==> src/rtl/exec_pkg.sv <==
// Shared definitions for the multi-cycle execute stage: ALU op codes,
// forward-select codes and the multiply sequencing FSM states.
package exec_pkg;

    typedef enum logic [3:0] {
        ALU_ADD = 4'b0000,
        ALU_SUB = 4'b0001,
        ALU_AND = 4'b0010,
        ALU_OR  = 4'b0011,
        ALU_XOR = 4'b0100,
        ALU_SLT = 4'b0101,
        ALU_SLL = 4'b0110,
        ALU_SRL = 4'b0111,
        ALU_MUL = 4'b1000
    } alu_op_e;

    typedef enum logic [1:0] {
        FWD_RF     = 2'b00,
        FWD_W      = 2'b01,
        FWD_M      = 2'b10,
        FWD_RF_ALT = 2'b11
    } fwd_sel_e;

    typedef enum logic [1:0] {
        IDLE,
        BUSY,
        DONE
    } state_e;

endpackage

==> src/rtl/execute_stage_mc_if.sv <==
// E-stage inputs and M-stage register outputs of the execute stage.
// slave = the execute stage, master = the surrounding pipeline.
interface execute_stage_mc_if #(
    parameter int DATA_W = 24,
    parameter int REG_AW = 5
);
    logic              ValidE;
    logic              RegWriteE;
    logic              ALUSrcE;
    logic              MemWriteE;
    logic              ResultSrcE;
    logic              BranchE;
    logic [3:0]        ALUControlE;
    logic [DATA_W-1:0] RD1_E;
    logic [DATA_W-1:0] RD2_E;
    logic [DATA_W-1:0] Imm_Ext_E;
    logic [DATA_W-1:0] PCE;
    logic [DATA_W-1:0] PCPlus4E;
    logic [DATA_W-1:0] ResultW;
    logic [REG_AW-1:0] RD_E;
    logic [1:0]        ForwardA_E;
    logic [1:0]        ForwardB_E;
    logic              FlushE;

    logic              StallE;
    logic              PCSrcE;
    logic [DATA_W-1:0] PCTargetE;

    logic              RegWriteM;
    logic              MemWriteM;
    logic              ResultSrcM;
    logic              ValidM;
    logic [REG_AW-1:0] RD_M;
    logic [DATA_W-1:0] PCPlus4M;
    logic [DATA_W-1:0] WriteDataM;
    logic [DATA_W-1:0] ALU_ResultM;

    modport master (
        output ValidE, RegWriteE, ALUSrcE, MemWriteE, ResultSrcE, BranchE,
               ALUControlE, RD1_E, RD2_E, Imm_Ext_E, PCE, PCPlus4E, ResultW,
               RD_E, ForwardA_E, ForwardB_E, FlushE,
        input  StallE, PCSrcE, PCTargetE,
               RegWriteM, MemWriteM, ResultSrcM, ValidM, RD_M,
               PCPlus4M, WriteDataM, ALU_ResultM
    );

    modport slave (
        input  ValidE, RegWriteE, ALUSrcE, MemWriteE, ResultSrcE, BranchE,
               ALUControlE, RD1_E, RD2_E, Imm_Ext_E, PCE, PCPlus4E, ResultW,
               RD_E, ForwardA_E, ForwardB_E, FlushE,
        output StallE, PCSrcE, PCTargetE,
               RegWriteM, MemWriteM, ResultSrcM, ValidM, RD_M,
               PCPlus4M, WriteDataM, ALU_ResultM
    );

endinterface

==> src/rtl/mul_seq.sv <==
// Iterative shift-add multiplier: one partial product per cycle,
// DATA_W iterations, low DATA_W bits of the unsigned product.
module mul_seq #(
    parameter int DATA_W = 24
) (
    input  logic              clk,
    input  logic              rst,
    input  logic              start,
    input  logic              abort,
    input  logic [DATA_W-1:0] a,
    input  logic [DATA_W-1:0] b,
    output logic              busy,
    output logic              done,
    output logic [DATA_W-1:0] product
);

    localparam int CW = $clog2(DATA_W + 1);
    localparam logic [CW-1:0] LAST = CW'(DATA_W - 1);

    logic [DATA_W-1:0] mcand;
    logic [DATA_W-1:0] mplier;
    logic [DATA_W-1:0] acc;
    logic [CW-1:0]     cnt;
    logic              run;

    always_ff @(posedge clk or negedge rst) begin
        if (!rst) begin
            mcand  <= '0;
            mplier <= '0;
            acc    <= '0;
            cnt    <= '0;
            run    <= 1'b0;
        end else if (abort) begin
            run <= 1'b0;
            cnt <= '0;
        end else if (start) begin
            mcand  <= a;
            mplier <= b;
            acc    <= '0;
            cnt    <= '0;
            run    <= 1'b1;
        end else if (run) begin
            if (mplier[0])
                acc <= acc + mcand;
            mcand  <= mcand << 1;
            mplier <= mplier >> 1;
            cnt    <= cnt + CW'(1);
            if (cnt == LAST)
                run <= 1'b0;
        end
    end

    // done marks the cycle whose edge completes the final iteration
    assign busy    = run;
    assign done    = run && (cnt == LAST);
    assign product = acc;

endmodule

==> src/rtl/execute_stage_mc.sv <==
// Execute stage with forwarding, single-cycle ALU, branch resolution and a
// multi-cycle multiply that stalls upstream while mul_seq iterates.
module execute_stage_mc
    import exec_pkg::*;
#(
    parameter int DATA_W = 24,
    parameter int REG_AW = 5
) (
    input  logic             clk,
    input  logic             rst,
    execute_stage_mc_if.slave bus
);

    localparam logic [DATA_W-1:0] W_MOD = DATA_W'(DATA_W);

    state_e            state, state_nx;
    logic [DATA_W-1:0] fwd_a, fwd_b, src_a, src_b;
    logic [DATA_W-1:0] alu_res, shamt;
    logic              zero, issue, stall;
    logic              load_alu, load_mul;

    logic              lat_regwrite, lat_memwrite, lat_resultsrc;
    logic [REG_AW-1:0] lat_rd;
    logic [DATA_W-1:0] lat_pcplus4, lat_wdata;

    logic              mul_busy, mul_done;
    logic [DATA_W-1:0] mul_product;

    always_comb begin
        case (fwd_sel_e'(bus.ForwardA_E))
            FWD_W:   fwd_a = bus.ResultW;
            FWD_M:   fwd_a = bus.ALU_ResultM;
            default: fwd_a = bus.RD1_E;
        endcase
        case (fwd_sel_e'(bus.ForwardB_E))
            FWD_W:   fwd_b = bus.ResultW;
            FWD_M:   fwd_b = bus.ALU_ResultM;
            default: fwd_b = bus.RD2_E;
        endcase
    end

    assign src_a = fwd_a;
    assign src_b = bus.ALUSrcE ? bus.Imm_Ext_E : fwd_b;
    assign shamt = src_b % W_MOD;

    // MUL yields no single-cycle result; its product arrives from mul_seq
    always_comb begin
        alu_res = '0;
        case (alu_op_e'(bus.ALUControlE))
            ALU_ADD: alu_res = src_a + src_b;
            ALU_SUB: alu_res = src_a - src_b;
            ALU_AND: alu_res = src_a & src_b;
            ALU_OR:  alu_res = src_a | src_b;
            ALU_XOR: alu_res = src_a ^ src_b;
            ALU_SLT: alu_res = {{(DATA_W-1){1'b0}}, ($signed(src_a) < $signed(src_b))};
            ALU_SLL: alu_res = src_a << shamt;
            ALU_SRL: alu_res = src_a >> shamt;
            default: alu_res = '0;
        endcase
    end

    assign zero  = (alu_res == '0);
    assign issue = (state == IDLE) && bus.ValidE && !bus.FlushE
                   && (alu_op_e'(bus.ALUControlE) == ALU_MUL);

    always_ff @(posedge clk or negedge rst) begin
        if (!rst)
            state <= IDLE;
        else
            state <= state_nx;
    end

    always_comb begin
        state_nx = state;
        stall    = 1'b0;
        case (state)
            IDLE: begin
                stall = issue;
                if (issue)
                    state_nx = BUSY;
            end
            BUSY: begin
                stall = 1'b1;
                if (bus.FlushE || !mul_busy)
                    state_nx = IDLE;
                else if (mul_done)
                    state_nx = DONE;
            end
            DONE:    state_nx = IDLE;
            default: state_nx = IDLE;
        endcase
        if (!rst)
            stall = 1'b0;
    end

    assign bus.StallE    = stall;
    assign bus.PCSrcE    = bus.BranchE & zero & bus.ValidE & ~bus.FlushE & ~stall;
    assign bus.PCTargetE = bus.PCE + bus.Imm_Ext_E;

    mul_seq #(.DATA_W(DATA_W)) u_mul (
        .clk     (clk),
        .rst     (rst),
        .start   (issue),
        .abort   (bus.FlushE),
        .a       (src_a),
        .b       (src_b),
        .busy    (mul_busy),
        .done    (mul_done),
        .product (mul_product)
    );

    always_ff @(posedge clk or negedge rst) begin
        if (!rst) begin
            lat_regwrite  <= 1'b0;
            lat_memwrite  <= 1'b0;
            lat_resultsrc <= 1'b0;
            lat_rd        <= '0;
            lat_pcplus4   <= '0;
            lat_wdata     <= '0;
        end else if (issue) begin
            lat_regwrite  <= bus.RegWriteE;
            lat_memwrite  <= bus.MemWriteE;
            lat_resultsrc <= bus.ResultSrcE;
            lat_rd        <= bus.RD_E;
            lat_pcplus4   <= bus.PCPlus4E;
            lat_wdata     <= fwd_b;
        end
    end

    assign load_alu = (state == IDLE) && bus.ValidE && !bus.FlushE && !issue;
    assign load_mul = (state == DONE) && !bus.FlushE;

    // Anything not loaded is a bubble: valid/write strobes drop, data holds
    always_ff @(posedge clk or negedge rst) begin
        if (!rst) begin
            bus.RegWriteM   <= 1'b0;
            bus.MemWriteM   <= 1'b0;
            bus.ResultSrcM  <= 1'b0;
            bus.ValidM      <= 1'b0;
            bus.RD_M        <= '0;
            bus.PCPlus4M    <= '0;
            bus.WriteDataM  <= '0;
            bus.ALU_ResultM <= '0;
        end else if (load_alu) begin
            bus.RegWriteM   <= bus.RegWriteE;
            bus.MemWriteM   <= bus.MemWriteE;
            bus.ResultSrcM  <= bus.ResultSrcE;
            bus.ValidM      <= 1'b1;
            bus.RD_M        <= bus.RD_E;
            bus.PCPlus4M    <= bus.PCPlus4E;
            bus.WriteDataM  <= fwd_b;
            bus.ALU_ResultM <= alu_res;
        end else if (load_mul) begin
            bus.RegWriteM   <= lat_regwrite;
            bus.MemWriteM   <= lat_memwrite;
            bus.ResultSrcM  <= lat_resultsrc;
            bus.ValidM      <= 1'b1;
            bus.RD_M        <= lat_rd;
            bus.PCPlus4M    <= lat_pcplus4;
            bus.WriteDataM  <= lat_wdata;
            bus.ALU_ResultM <= mul_product;
        end else begin
            bus.RegWriteM   <= 1'b0;
            bus.MemWriteM   <= 1'b0;
            bus.ValidM      <= 1'b0;
        end
    end

endmodule
==> src/flat_wrapper.sv <==
// flat-port wrapper written by rule: the top's interface ports become plain ports
module execute_stage_mc_flat import exec_pkg::*;
#(
    parameter int DATA_W = 24,
    parameter int REG_AW = 5
)
  (clk, rst, bus_ValidE, bus_RegWriteE, bus_ALUSrcE, bus_MemWriteE, bus_ResultSrcE, bus_BranchE, bus_ALUControlE, bus_RD1_E, bus_RD2_E, bus_Imm_Ext_E, bus_PCE, bus_PCPlus4E, bus_ResultW, bus_RD_E, bus_ForwardA_E, bus_ForwardB_E, bus_FlushE, bus_StallE, bus_PCSrcE, bus_PCTargetE, bus_RegWriteM, bus_MemWriteM, bus_ResultSrcM, bus_ValidM, bus_RD_M, bus_PCPlus4M, bus_WriteDataM, bus_ALU_ResultM);
  execute_stage_mc_if #(.DATA_W(DATA_W), .REG_AW(REG_AW)) bus_i ();
  input  logic clk;
  input  logic rst;
  input wire logic [$bits(bus_i.ValidE)-1:0] bus_ValidE;
  input wire logic [$bits(bus_i.RegWriteE)-1:0] bus_RegWriteE;
  input wire logic [$bits(bus_i.ALUSrcE)-1:0] bus_ALUSrcE;
  input wire logic [$bits(bus_i.MemWriteE)-1:0] bus_MemWriteE;
  input wire logic [$bits(bus_i.ResultSrcE)-1:0] bus_ResultSrcE;
  input wire logic [$bits(bus_i.BranchE)-1:0] bus_BranchE;
  input wire logic [$bits(bus_i.ALUControlE)-1:0] bus_ALUControlE;
  input wire logic [$bits(bus_i.RD1_E)-1:0] bus_RD1_E;
  input wire logic [$bits(bus_i.RD2_E)-1:0] bus_RD2_E;
  input wire logic [$bits(bus_i.Imm_Ext_E)-1:0] bus_Imm_Ext_E;
  input wire logic [$bits(bus_i.PCE)-1:0] bus_PCE;
  input wire logic [$bits(bus_i.PCPlus4E)-1:0] bus_PCPlus4E;
  input wire logic [$bits(bus_i.ResultW)-1:0] bus_ResultW;
  input wire logic [$bits(bus_i.RD_E)-1:0] bus_RD_E;
  input wire logic [$bits(bus_i.ForwardA_E)-1:0] bus_ForwardA_E;
  input wire logic [$bits(bus_i.ForwardB_E)-1:0] bus_ForwardB_E;
  input wire logic [$bits(bus_i.FlushE)-1:0] bus_FlushE;
  output wire logic [$bits(bus_i.StallE)-1:0] bus_StallE;
  output wire logic [$bits(bus_i.PCSrcE)-1:0] bus_PCSrcE;
  output wire logic [$bits(bus_i.PCTargetE)-1:0] bus_PCTargetE;
  output wire logic [$bits(bus_i.RegWriteM)-1:0] bus_RegWriteM;
  output wire logic [$bits(bus_i.MemWriteM)-1:0] bus_MemWriteM;
  output wire logic [$bits(bus_i.ResultSrcM)-1:0] bus_ResultSrcM;
  output wire logic [$bits(bus_i.ValidM)-1:0] bus_ValidM;
  output wire logic [$bits(bus_i.RD_M)-1:0] bus_RD_M;
  output wire logic [$bits(bus_i.PCPlus4M)-1:0] bus_PCPlus4M;
  output wire logic [$bits(bus_i.WriteDataM)-1:0] bus_WriteDataM;
  output wire logic [$bits(bus_i.ALU_ResultM)-1:0] bus_ALU_ResultM;
  assign bus_i.ValidE = bus_ValidE;
  assign bus_i.RegWriteE = bus_RegWriteE;
  assign bus_i.ALUSrcE = bus_ALUSrcE;
  assign bus_i.MemWriteE = bus_MemWriteE;
  assign bus_i.ResultSrcE = bus_ResultSrcE;
  assign bus_i.BranchE = bus_BranchE;
  assign bus_i.ALUControlE = bus_ALUControlE;
  assign bus_i.RD1_E = bus_RD1_E;
  assign bus_i.RD2_E = bus_RD2_E;
  assign bus_i.Imm_Ext_E = bus_Imm_Ext_E;
  assign bus_i.PCE = bus_PCE;
  assign bus_i.PCPlus4E = bus_PCPlus4E;
  assign bus_i.ResultW = bus_ResultW;
  assign bus_i.RD_E = bus_RD_E;
  assign bus_i.ForwardA_E = bus_ForwardA_E;
  assign bus_i.ForwardB_E = bus_ForwardB_E;
  assign bus_i.FlushE = bus_FlushE;
  assign bus_StallE = bus_i.StallE;
  assign bus_PCSrcE = bus_i.PCSrcE;
  assign bus_PCTargetE = bus_i.PCTargetE;
  assign bus_RegWriteM = bus_i.RegWriteM;
  assign bus_MemWriteM = bus_i.MemWriteM;
  assign bus_ResultSrcM = bus_i.ResultSrcM;
  assign bus_ValidM = bus_i.ValidM;
  assign bus_RD_M = bus_i.RD_M;
  assign bus_PCPlus4M = bus_i.PCPlus4M;
  assign bus_WriteDataM = bus_i.WriteDataM;
  assign bus_ALU_ResultM = bus_i.ALU_ResultM;
  execute_stage_mc #(.DATA_W(DATA_W), .REG_AW(REG_AW)) u_core (.clk(clk), .rst(rst), .bus(bus_i));
endmodule
==> config.mk <==
export PLATFORM = asap7
export DESIGN_NAME = execute_stage_mc_flat
export DESIGN_NICKNAME = d
export VERILOG_FILES = /design/src/rtl/exec_pkg.sv /design/src/rtl/execute_stage_mc_if.sv /design/src/rtl/mul_seq.sv /design/src/rtl/execute_stage_mc.sv /design/src/flat_wrapper.sv
export SDC_FILE = /design/constraint.sdc
export NUM_CORES = 1
export LEC_CHECK = 0
export CORE_AREA = 0.8 0.8 23.7 23.9
export CORNER = TC
export CTS_CLUSTER_SIZE = 30
export DETAILED_ROUTE_END_ITERATION = 16
export DIE_AREA = 0 0 24.5 24.7
export DONT_BUFFER_PORTS = 1
export GPL_ROUTABILITY_DRIVEN = 1
export PLACE_DENSITY = 0.8
export SETUP_SLACK_MARGIN = 5.0
export SLEW_MARGIN = 20
export SYNTH_ARGS = -nofsm -noshare
export SYNTH_HDL_FRONTEND = slang
export SYNTH_SLANG_ARGS = --single-unit
==> constraint.sdc <==
# times in ps, capacitances in fF
create_clock -name clk -period 2380 [get_ports clk]
set_input_delay 119 -clock clk [delete_from_list [all_inputs] [get_ports clk]]
set_output_delay 119 -clock clk [all_outputs]
set_load 2 [all_outputs]
==> impl_metrics.toml, run 1 <==
[outcome]
outcome = "completed"

[critical_path]
cp.arrival_ps = 1336
crit_required_ps = 2261
crit_path_start_kind = "primary input"
startpoint = "bus_ForwardB_E[0]"
critPathCaptureType = "output pin"
path_class = "primary input to output pin"
r2r_setup_slack_ps = 1188
path_common_cell = "MAJx2"
slowest_delay_ps = 83
cp_slowest_cell = "INVx1"
cp_max_fo = 51
crit-reg2reg-launch = "u_core.bus.ALU_ResultM[18]$_DFFE_PN0P_"

[yosys]
yosys_register_bits = 217
synth_cell_type_count = 50
synth_area_um2 = 321
netlist_instances = 2658
yosys.area.top_type = "DFFASRHQNx1"
syn_avg_cell_area_um2 = 0.121
async_flop_share_pct = 100
synthMostInstantiatedCell = "AO21x1"
ys.flop_type = "DFFASRHQNx1"
synth_top_cell_area_share_pct = 25.6
synthTopCellsByArea = "DFFASRHQNx1, AO21x1, NAND2x1"
synth_seq_area_share_pct = 25.6
yosysWarningCount = 1
synthTopCellsByCount = "AO21x1, INVx1, NAND2x1"

[placed_design]
portBuffers = 0
dp_hpwl_mm = 6.70
gp_congestion = 0.720

[floorplanning]
rows = 85
core_um2 = 524
dieArea_um2 = 605
dieHeight_um = 24.7
pin_count = 273
initial_utilization_pct = 61.3
die_width_um = 24.5

[job]
maxCapViolations = 0

[clock_tree]
cts_tree = "done"
clockBufferDepth = 3
clock_latency_ps = 86
cts_hold_buf = 0
clockRootBuffer = "BUFx8"
cts_num_sinks = 217
cts_setup_buffers = 0
cts_resized = 0
clk_pin_slew_worst_paths_ps = 17
cts_inserted_buffers = 14
cts_max_level = 1

[pwr]
cellLeakagePower_nw = 222
power_uw = 547
ir_drop_mv = 0.705
p_per_area_mw_per_mm2 = 1670

[sta]
timing.final.hold_violations = 0
worst_slew_pin_slew_ps = 251
skew_ps = 9.21
setup_violations = 0
fin_crit_sh_pct = 61.1
slew_violations = 0
fmax_ghz = 0.687
relSlewSlack_pct = 21.6
holdWs_ps = 9.06
rsz0062_at_grt = "no"
min_period_ps = 1455
fin_tns_setup_ps = 0

[drt]
dr_total_vias = 26300
drc = 0
drtIter0Drc = 985
routed_via_density = 9.13
wl_per_cell_um = 3.04
detail-route-antenna-nets = 0
drtPass1Iterations = 4
drt-total-wl_mm = 8.77

[finish]
antenna_cells = 0
nets = 2888
syn2layout_area_growth_pct = 1.97
drive_gt1_share_pct = 29.0

[global_routing]
grt_pass1_vias = 22700
grt_pass1_wl_mm = 12.9
grtUsageTotal_pct = 16.9
grt_max_degree = 219
overflow = 0

[worst_hold_path]
hp-class = "primary input to asynchronous set/reset pin"
-- final cells by class --
cell class	instances	area [µm²]
multi-input cells	1980	212
fillers	2691	197
flip-flops and latches	217	82.3
inverters	258	11.4
tie cells	217	9.49
clock buffers	19	5.03
well taps	170	4.96
repair buffers	17	1.92
clock inverters	5	0.919
-- placed cells by master, fill, tap and decap left out, types with 18 or more instances in the layout --
cell type	n
DFFASRHQNx1	217
AND4x1	25
MAJx2	110
OR3x1	67
NAND2x1	241
AOI21x1	79
AO32x1	18
OA21x2	57
AND2x2	188
AND3x1	86
AO221x1	45
NOR2x1	129
XNOR2x2	89
OAI21x1	90
OR4x1	18
AO21x1	335
TIEHIx1	217
INVx1	254
OA211x2	161
OR2x2	85
-- worst paths after layout --
path,to,cells past startpoint
worst max-delay path,bus_PCSrcE,36
worst min-delay path,u_core.lat_pcplus4[8]$_DFFE_PN0P_,0
worst max register to register,u_core.bus.ALU_ResultM[22]$_DFFE_PN0P_,23
worst min register to register,u_core.bus.RegWriteM$_DFF_PN0_,2
max in group asynchronous,u_core.u_mul.mplier[7]$_DFFE_PN0P_,0
min in group clk,u_core.lat_pcplus4[2]$_DFFE_PN0P_,1
-- registers in the layout, summed over array words and instances (netlist names), 24 cells and up --
signal / cells
u_core.u_mul.mplier: 24
u_core.bus.PCPlus4M: 24
u_core.bus.ALU_ResultM: 24
u_core.u_mul.product: 24
u_core.lat_wdata: 24
u_core.lat_pcplus4: 24
u_core.u_mul.mcand: 24
u_core.bus.WriteDataM: 24
-- cell families after synthesis --
kind of cell / share of synthesized area, %
AO/OA/AOI/OAI: 30.9
XOR/XNOR: 4.84
adder cells (fa/ha/maj): 5.57
buffers and inverters: 8.52
flip-flops: 25.6
other: 0.0136
AND/OR/NAND/NOR: 24.6
-- critical path: cells and delay by family --
kind	cells	cell delay [ps]
AND/OR/NAND/NOR	5	138
buffers and inverters	5	222
AO/OA/AOI/OAI	6	174
XOR/XNOR	1	27
adder cells (fa/ha/maj)	19	616
-- routing by layer --
layer  GRT usage (%)  wire length, µm
M2              36.6             2550
M3              34.0             4190
M4              6.88             1520
M5              5.45              498
M6            0.0106                4
M7            0.0552                1
-- metrics by stage --
stage	instance area, µm²	util (%)	setup slack, ps	std cells
6_report	328	62.5	925	2883
5_1_grt	328	62.5	911	2883
2_1_floorplan	331	-	853	2874
4_1_cts	327	62.4	962	2881
3_3_place_gp	321	61.3	982	2857
3_5_place_dp	321	61.3	964	2857
-- where the power goes --
group          leakage [nW]  internal [mW]  switching (mW)  total (mW)
clock network          8.46         0.0456          0.0410      0.0867
registers              37.6          0.130          0.0311       0.161
logic                   176          0.145           0.154       0.299
total                   222          0.320           0.226       0.547
No activity file was read; power rests on OpenSTA's default activity.
==> inputs of run 2 (changes only) <==
==> constraint.sdc (replaced) <==
# times in ps, capacitances in fF
create_clock -name clk -period 1345 [get_ports clk]
set_input_delay 67.25 -clock clk [delete_from_list [all_inputs] [get_ports clk]]
set_output_delay 67.25 -clock clk [all_outputs]
set_load 2 [all_outputs]
==> run 2 against run 1 <==
Routed wire length grew 4.0%. Power grew 80%. Largest cell class unchanged. Non-clock buffer count grew 50. Count of clock-buffer cells in the layout is the same. Setup slack lost 890 ps. Via count grew 1.4%.
==> impl_metrics.toml, run 2 (same netlist as run 1, synthesis figures left out) <==
[pwr]
cellLeakagePower_nw = 230
p_per_area_mw_per_mm2 = 2950
ir_drop_mv = 1.25

[floorplanning]
die_width_um = 24.5
initial_utilization_pct = 61.3
rows = 85
core_um2 = 524
pin_count = 273
dieHeight_um = 24.7
dieArea_um2 = 605

[global_routing]
overflow = 0
grtUsageTotal_pct = 17.4
grt_max_degree = 218
grt_pass1_wl_mm = 13.3
grt_pass1_vias = 23100

[drt]
drtIter0Drc = 1017
drc = 0
detailroute.wirelength.m4_mm = 1.61
wl_per_cell_um = 3.11
routed_via_density = 9.10
dr_total_vias = 26700
m2_length_mm = 2.56
drt-total-wl_mm = 9.12
detail-route-antenna-nets = 0
drtPass1Iterations = 5
wl_m3_mm = 4.43

[finish]
regArea_um2 = 82.3
design_area_um2 = 333
fill_cells = 2635
fin_util_pct = 63.5
final_common_cell = "AO21x1"
final_cell_mix = "AO21x1, INVx1, NAND2x1"
stdcell_count = 2932
antenna_cells = 0
multi_input_area_um2 = 212
nets = 2938
drive_gt1_share_pct = 30.3
syn2layout_area_growth_pct = 3.60

[clock_tree]
cts_tree = "done"
cts_max_level = 1
clk_pin_slew_worst_paths_ps = 18
clock_latency_ps = 83
cts_num_sinks = 217
cts_inserted_buffers = 14
clockRootBuffer = "BUFx8"
clockBufferDepth = 3

[placed_design]
portBuffers = 0
placed_cells = 2865
gp_congestion = 0.716
dp_hpwl_mm = 6.83
place_area_um2 = 322

[sta]
fin_crit_sh_pct = 97.5
setup_violations = 0
skew_ps = 8.62
relSlewSlack_pct = 23.8
worst_slew_pin_slew_ps = 244
fin_tns_setup_ps = 0
slew_violations = 0
fmax_ghz = 0.763
timing.final.hold_violations = 0
rsz0062_at_grt = "no"
holdWs_ps = 1.05
min_period_ps = 1311

[critical_path]
path_class = "flip-flop to output pin"
critPathCaptureType = "output pin"
cp.arrival_ps = 1244
crit_required_ps = 1278
cp_max_fo = 17
crit_path_start_kind = "flip-flop"
worstRegToRegCells = 24

[job]
maxCapViolations = 0

[outcome]
outcome = "completed"

[worst_hold_path]
hp-class = "primary input to asynchronous set/reset pin"
run 2: changes by cell type in the layout (fill, tap and decap cells not counted), sizes merged:
cell     delta
BUF        +50
CKINVDC     -1
run 2: layout make-up:
type                    instances  area share, %
inverters                     258           3.43
flip-flops and latches        217           24.7
well taps                     170           1.49
clock buffers                  19           1.51
repair buffers                 67           2.22
clock inverters                 4          0.206
multi-input cells            1980           63.6
tie cells                     217           2.85
run 2: layer usage:
metal	GRT usage (%)	up-vias	part of all wire [%]
M1	-	9170	-
M2	37.3	14100	28
M3	35.8	2977	49
M4	6.33	443	18
M5	5.80	2	5.6
M6	0	0	0.033
M7	0	-	0
run 2: worst max-delay path, cell delays in order (launching register included):
cell and delay (ps):
DFFASRHQNx1 72, INVx1 32, AND2x2 31, OA33x2 46, NAND2x1 43, AND3x1 41
OR3x1 25, AOI211x1 65, AND4x1 37, OR4x1 41, OR3x1 66, OA211x2 49
OA31x2 25, AO32x1 61, OA211x2 59, OR4x2 50, NAND2x2 23, AND5x1 46
AOI21x1 44, BUFx3 56, NAND3x1 45, AO211x2 36, AND5x1 39, AND5x1 42
AND4x1 32, AND5x2 38
run 2: path summary, 6_finish.rpt:
kind                                                        start                                      to  slack [ps]
hold reg to reg                   u_core.lat_memwrite$_DFFE_PN0P_          u_core.bus.MemWriteM$_DFF_PN0_          70
setup reg to reg           u_core.bus.ALU_ResultM[19]$_DFFE_PN0P_  u_core.bus.ALU_ResultM[17]$_DFFE_PN0P_         219
setup / recovery           u_core.bus.ALU_ResultM[19]$_DFFE_PN0P_                              bus_PCSrcE          34
max in group asynchronous                                     rst      u_core.u_mul.mplier[9]$_DFFE_PN0P_        1170
min in group clk                                bus_ForwardB_E[0]   u_core.bus.WriteDataM[19]$_DFFE_PN0P_           2
hold / removal                                                rst     u_core.bus.PCPlus4M[21]$_DFFE_PN0P_           1
run 2: per-stage QoR:
| stage | setup WS [ps] | power (mW) |
|---|---|---|
| 2_1_floorplan | 5.25 | 0.770 |
| 3_3_place_gp | 127 | 0.804 |
| 3_5_place_dp | 104 | 0.811 |
| 4_1_cts | 32.3 | 0.969 |
| 5_1_grt | 19.2 | 1.00 |
| 6_report | 33.7 | 0.981 |
run 2: power breakdown:
group | internal [mW] | switching (mW)
Combinational | 0.262 | 0.281
Sequential | 0.229 | 0.0557
Clock | 0.0808 | 0.0721
Total | 0.572 | 0.409
run 2: what timing repair did:
item,4_1_cts,5_1_grt
setup buffers,0,2
hold buffers,34,3
hold endpoints to repair,281,49
setup endpoints to repair,0,1
==> inputs of run 3 (changes only) <==
--- a/config.mk
+++ b/config.mk
@@ -5,11 +5,11 @@
 export SDC_FILE = /design/constraint.sdc
 export NUM_CORES = 1
 export LEC_CHECK = 0
-export CORE_AREA = 0.8 0.8 23.7 23.9
+export CORE_AREA = 0.8 0.8 20.2 28.1
 export CORNER = TC
 export CTS_CLUSTER_SIZE = 30
 export DETAILED_ROUTE_END_ITERATION = 16
-export DIE_AREA = 0 0 24.5 24.7
+export DIE_AREA = 0 0 21 28.9
 export DONT_BUFFER_PORTS = 1
 export GPL_ROUTABILITY_DRIVEN = 1
 export PLACE_DENSITY = 0.8
==> run 3 against run 2 <==
Count of clock-buffer cells in the layout decreased by 2. Non-clock buffer count increased by 3. Setup slack improved by 4.4 ps. Critical endpoint unchanged. Highest routed layer is now M7.
==> impl_metrics.toml, run 3 (same netlist as run 1, synthesis figures left out) <==
[outcome]
outcome = "completed"

[drt]
detail-route-antenna-nets = 0
wl_m3_mm = 4.45
dr_total_vias = 26500
routed_via_density = 8.92
drt-total-wl_mm = 9.08
wl_per_cell_um = 3.06
drtPass1Iterations = 5
m2_length_mm = 2.48
drc = 0
detailroute.wirelength.m4_mm = 1.45
drtIter0Drc = 852

[critical_path]
path_class = "flip-flop to output pin"
crit_path_start_kind = "flip-flop"
crit_required_ps = 1278
path_common_cell = "AND4x1"
cp.arrival_ps = 1240
cp.buffers_inverters = 2
cp_max_fo = 21
slowest_delay_ps = 70
worst_path_dominant_cell_family = "simple AND/OR/NAND/NOR gates"
critPathCaptureType = "output pin"
cp_slowest_cell = "DFFASRHQNx1"

[clock_tree]
clk_pin_slew_worst_paths_ps = 19
clock_latency_ps = 87
clockRootBuffer = "BUFx8"
cts_inserted_buffers = 14
cts_num_sinks = 217
clockBufferDepth = 3
cts_tree = "done"
cts_max_level = 1

[finish]
antenna_cells = 0
final_cell_mix = "AO21x1, INVx1, NAND2x1"
design_area_um2 = 334
nets = 2941
drive_gt1_share_pct = 30.4
syn2layout_area_growth_pct = 3.94
final_common_cell = "AO21x1"
fill_cells = 2735

[worst_hold_path]
hp-class = "primary input to flip-flop"

[sta]
skew_ps = 9.03
fin_tns_setup_ps = 0
fmax_ghz = 0.765
min_period_ps = 1307
relSlewSlack_pct = 26.5
worst_slew_pin_slew_ps = 235
setup_violations = 0
slew_violations = 0
timing.final.hold_violations = 0
fin_crit_sh_pct = 97.2
rsz0062_at_grt = "no"

[pwr]
ir_drop_mv = 1.58
p_per_area_mw_per_mm2 = 2950
cellLeakagePower_nw = 228
power_uw = 984

[placed_design]
dp_hpwl_mm = 6.86
portBuffers = 0
gp_congestion = 0.696
place_area_um2 = 323

[floorplanning]
die_width_um = 21
core_um2 = 529
rows = 101
initial_utilization_pct = 60.8
dieHeight_um = 28.9
pin_count = 273
dieArea_um2 = 607

[global_routing]
overflow = 0
grt_pass1_vias = 23300
grt_max_degree = 218
grt_pass1_wl_mm = 13.2
grtUsageTotal_pct = 17.4

[job]
maxCapViolations = 0
==> run 3: cell type report <==
type	count	area [µm²]	area share, %
clock buffer	17	4.78	1.43
clock inverter	7	1.59	0.476
inverter	258	11.4	3.42
multi-input combinational	1980	212	63.4
sequential	217	82.3	24.6
tap	202	5.89	1.76
tie	217	9.49	2.84
timing repair buffer	70	6.82	2.04
==> run 3: routing by layer <==
metal	GRT usage [%]	share of wire [%]
M7	0.552	0.37
M6	0	0.11
M5	7.82	7.1
M4	5.73	16
M3	36.1	49
M2	35.4	27
==> run 3: final timing paths <==
path	startpoint	to	slack [ps]	cells after the start
setup / recovery	u_core.bus.ALU_ResultM[19]$_DFFE_PN0P_	bus_PCSrcE	38	25
hold / removal	bus_PCPlus4E[21]	u_core.lat_pcplus4[21]$_DFFE_PN0P_	3	2
setup reg to reg	u_core.bus.ALU_ResultM[19]$_DFFE_PN0P_	u_core.bus.ALU_ResultM[11]$_DFFE_PN0P_	243	23
hold reg to reg	u_core.lat_regwrite$_DFFE_PN0P_	u_core.lat_regwrite$_DFFE_PN0P_	69	2
max in group asynchronous	rst	u_core.u_mul.mplier[5]$_DFFE_PN0P_	1146	5
min in group asynchronous	rst	u_core.bus.WriteDataM[19]$_DFFE_PN0P_	15	3
==> run 3: what timing repair did <==
action,CTS,global route
setup buffers,0,1
hold buffers,35,8
hold endpoints to repair,290,33
setup endpoints to repair,0,1
==> run 3: power breakdown <==
group / total (mW) / internal (mW) / leakage [nW] / switching [mW]
clock: 0.160 / 0.0800 / 8.84 / 0.0801
sequential: 0.283 / 0.229 / 37.6 / 0.0535
combinational: 0.541 / 0.261 / 181 / 0.280
==> run 3: stage by stage <==
stage / hold slack [ps] / instances / worst slack, ps / utilization, %
finish: 3.00 / 2968 / 38.0 / 63.2
global placement: 51.9 / 2897 / 124 / 61.1
floorplan: 46.1 / 2874 / 5.25 / -
detailed placement: 51.5 / 2897 / 102 / 61.1
CTS: 0.221 / 2956 / 37.3 / 62.8
global route: 0.306 / 2968 / 20.6 / 63.2
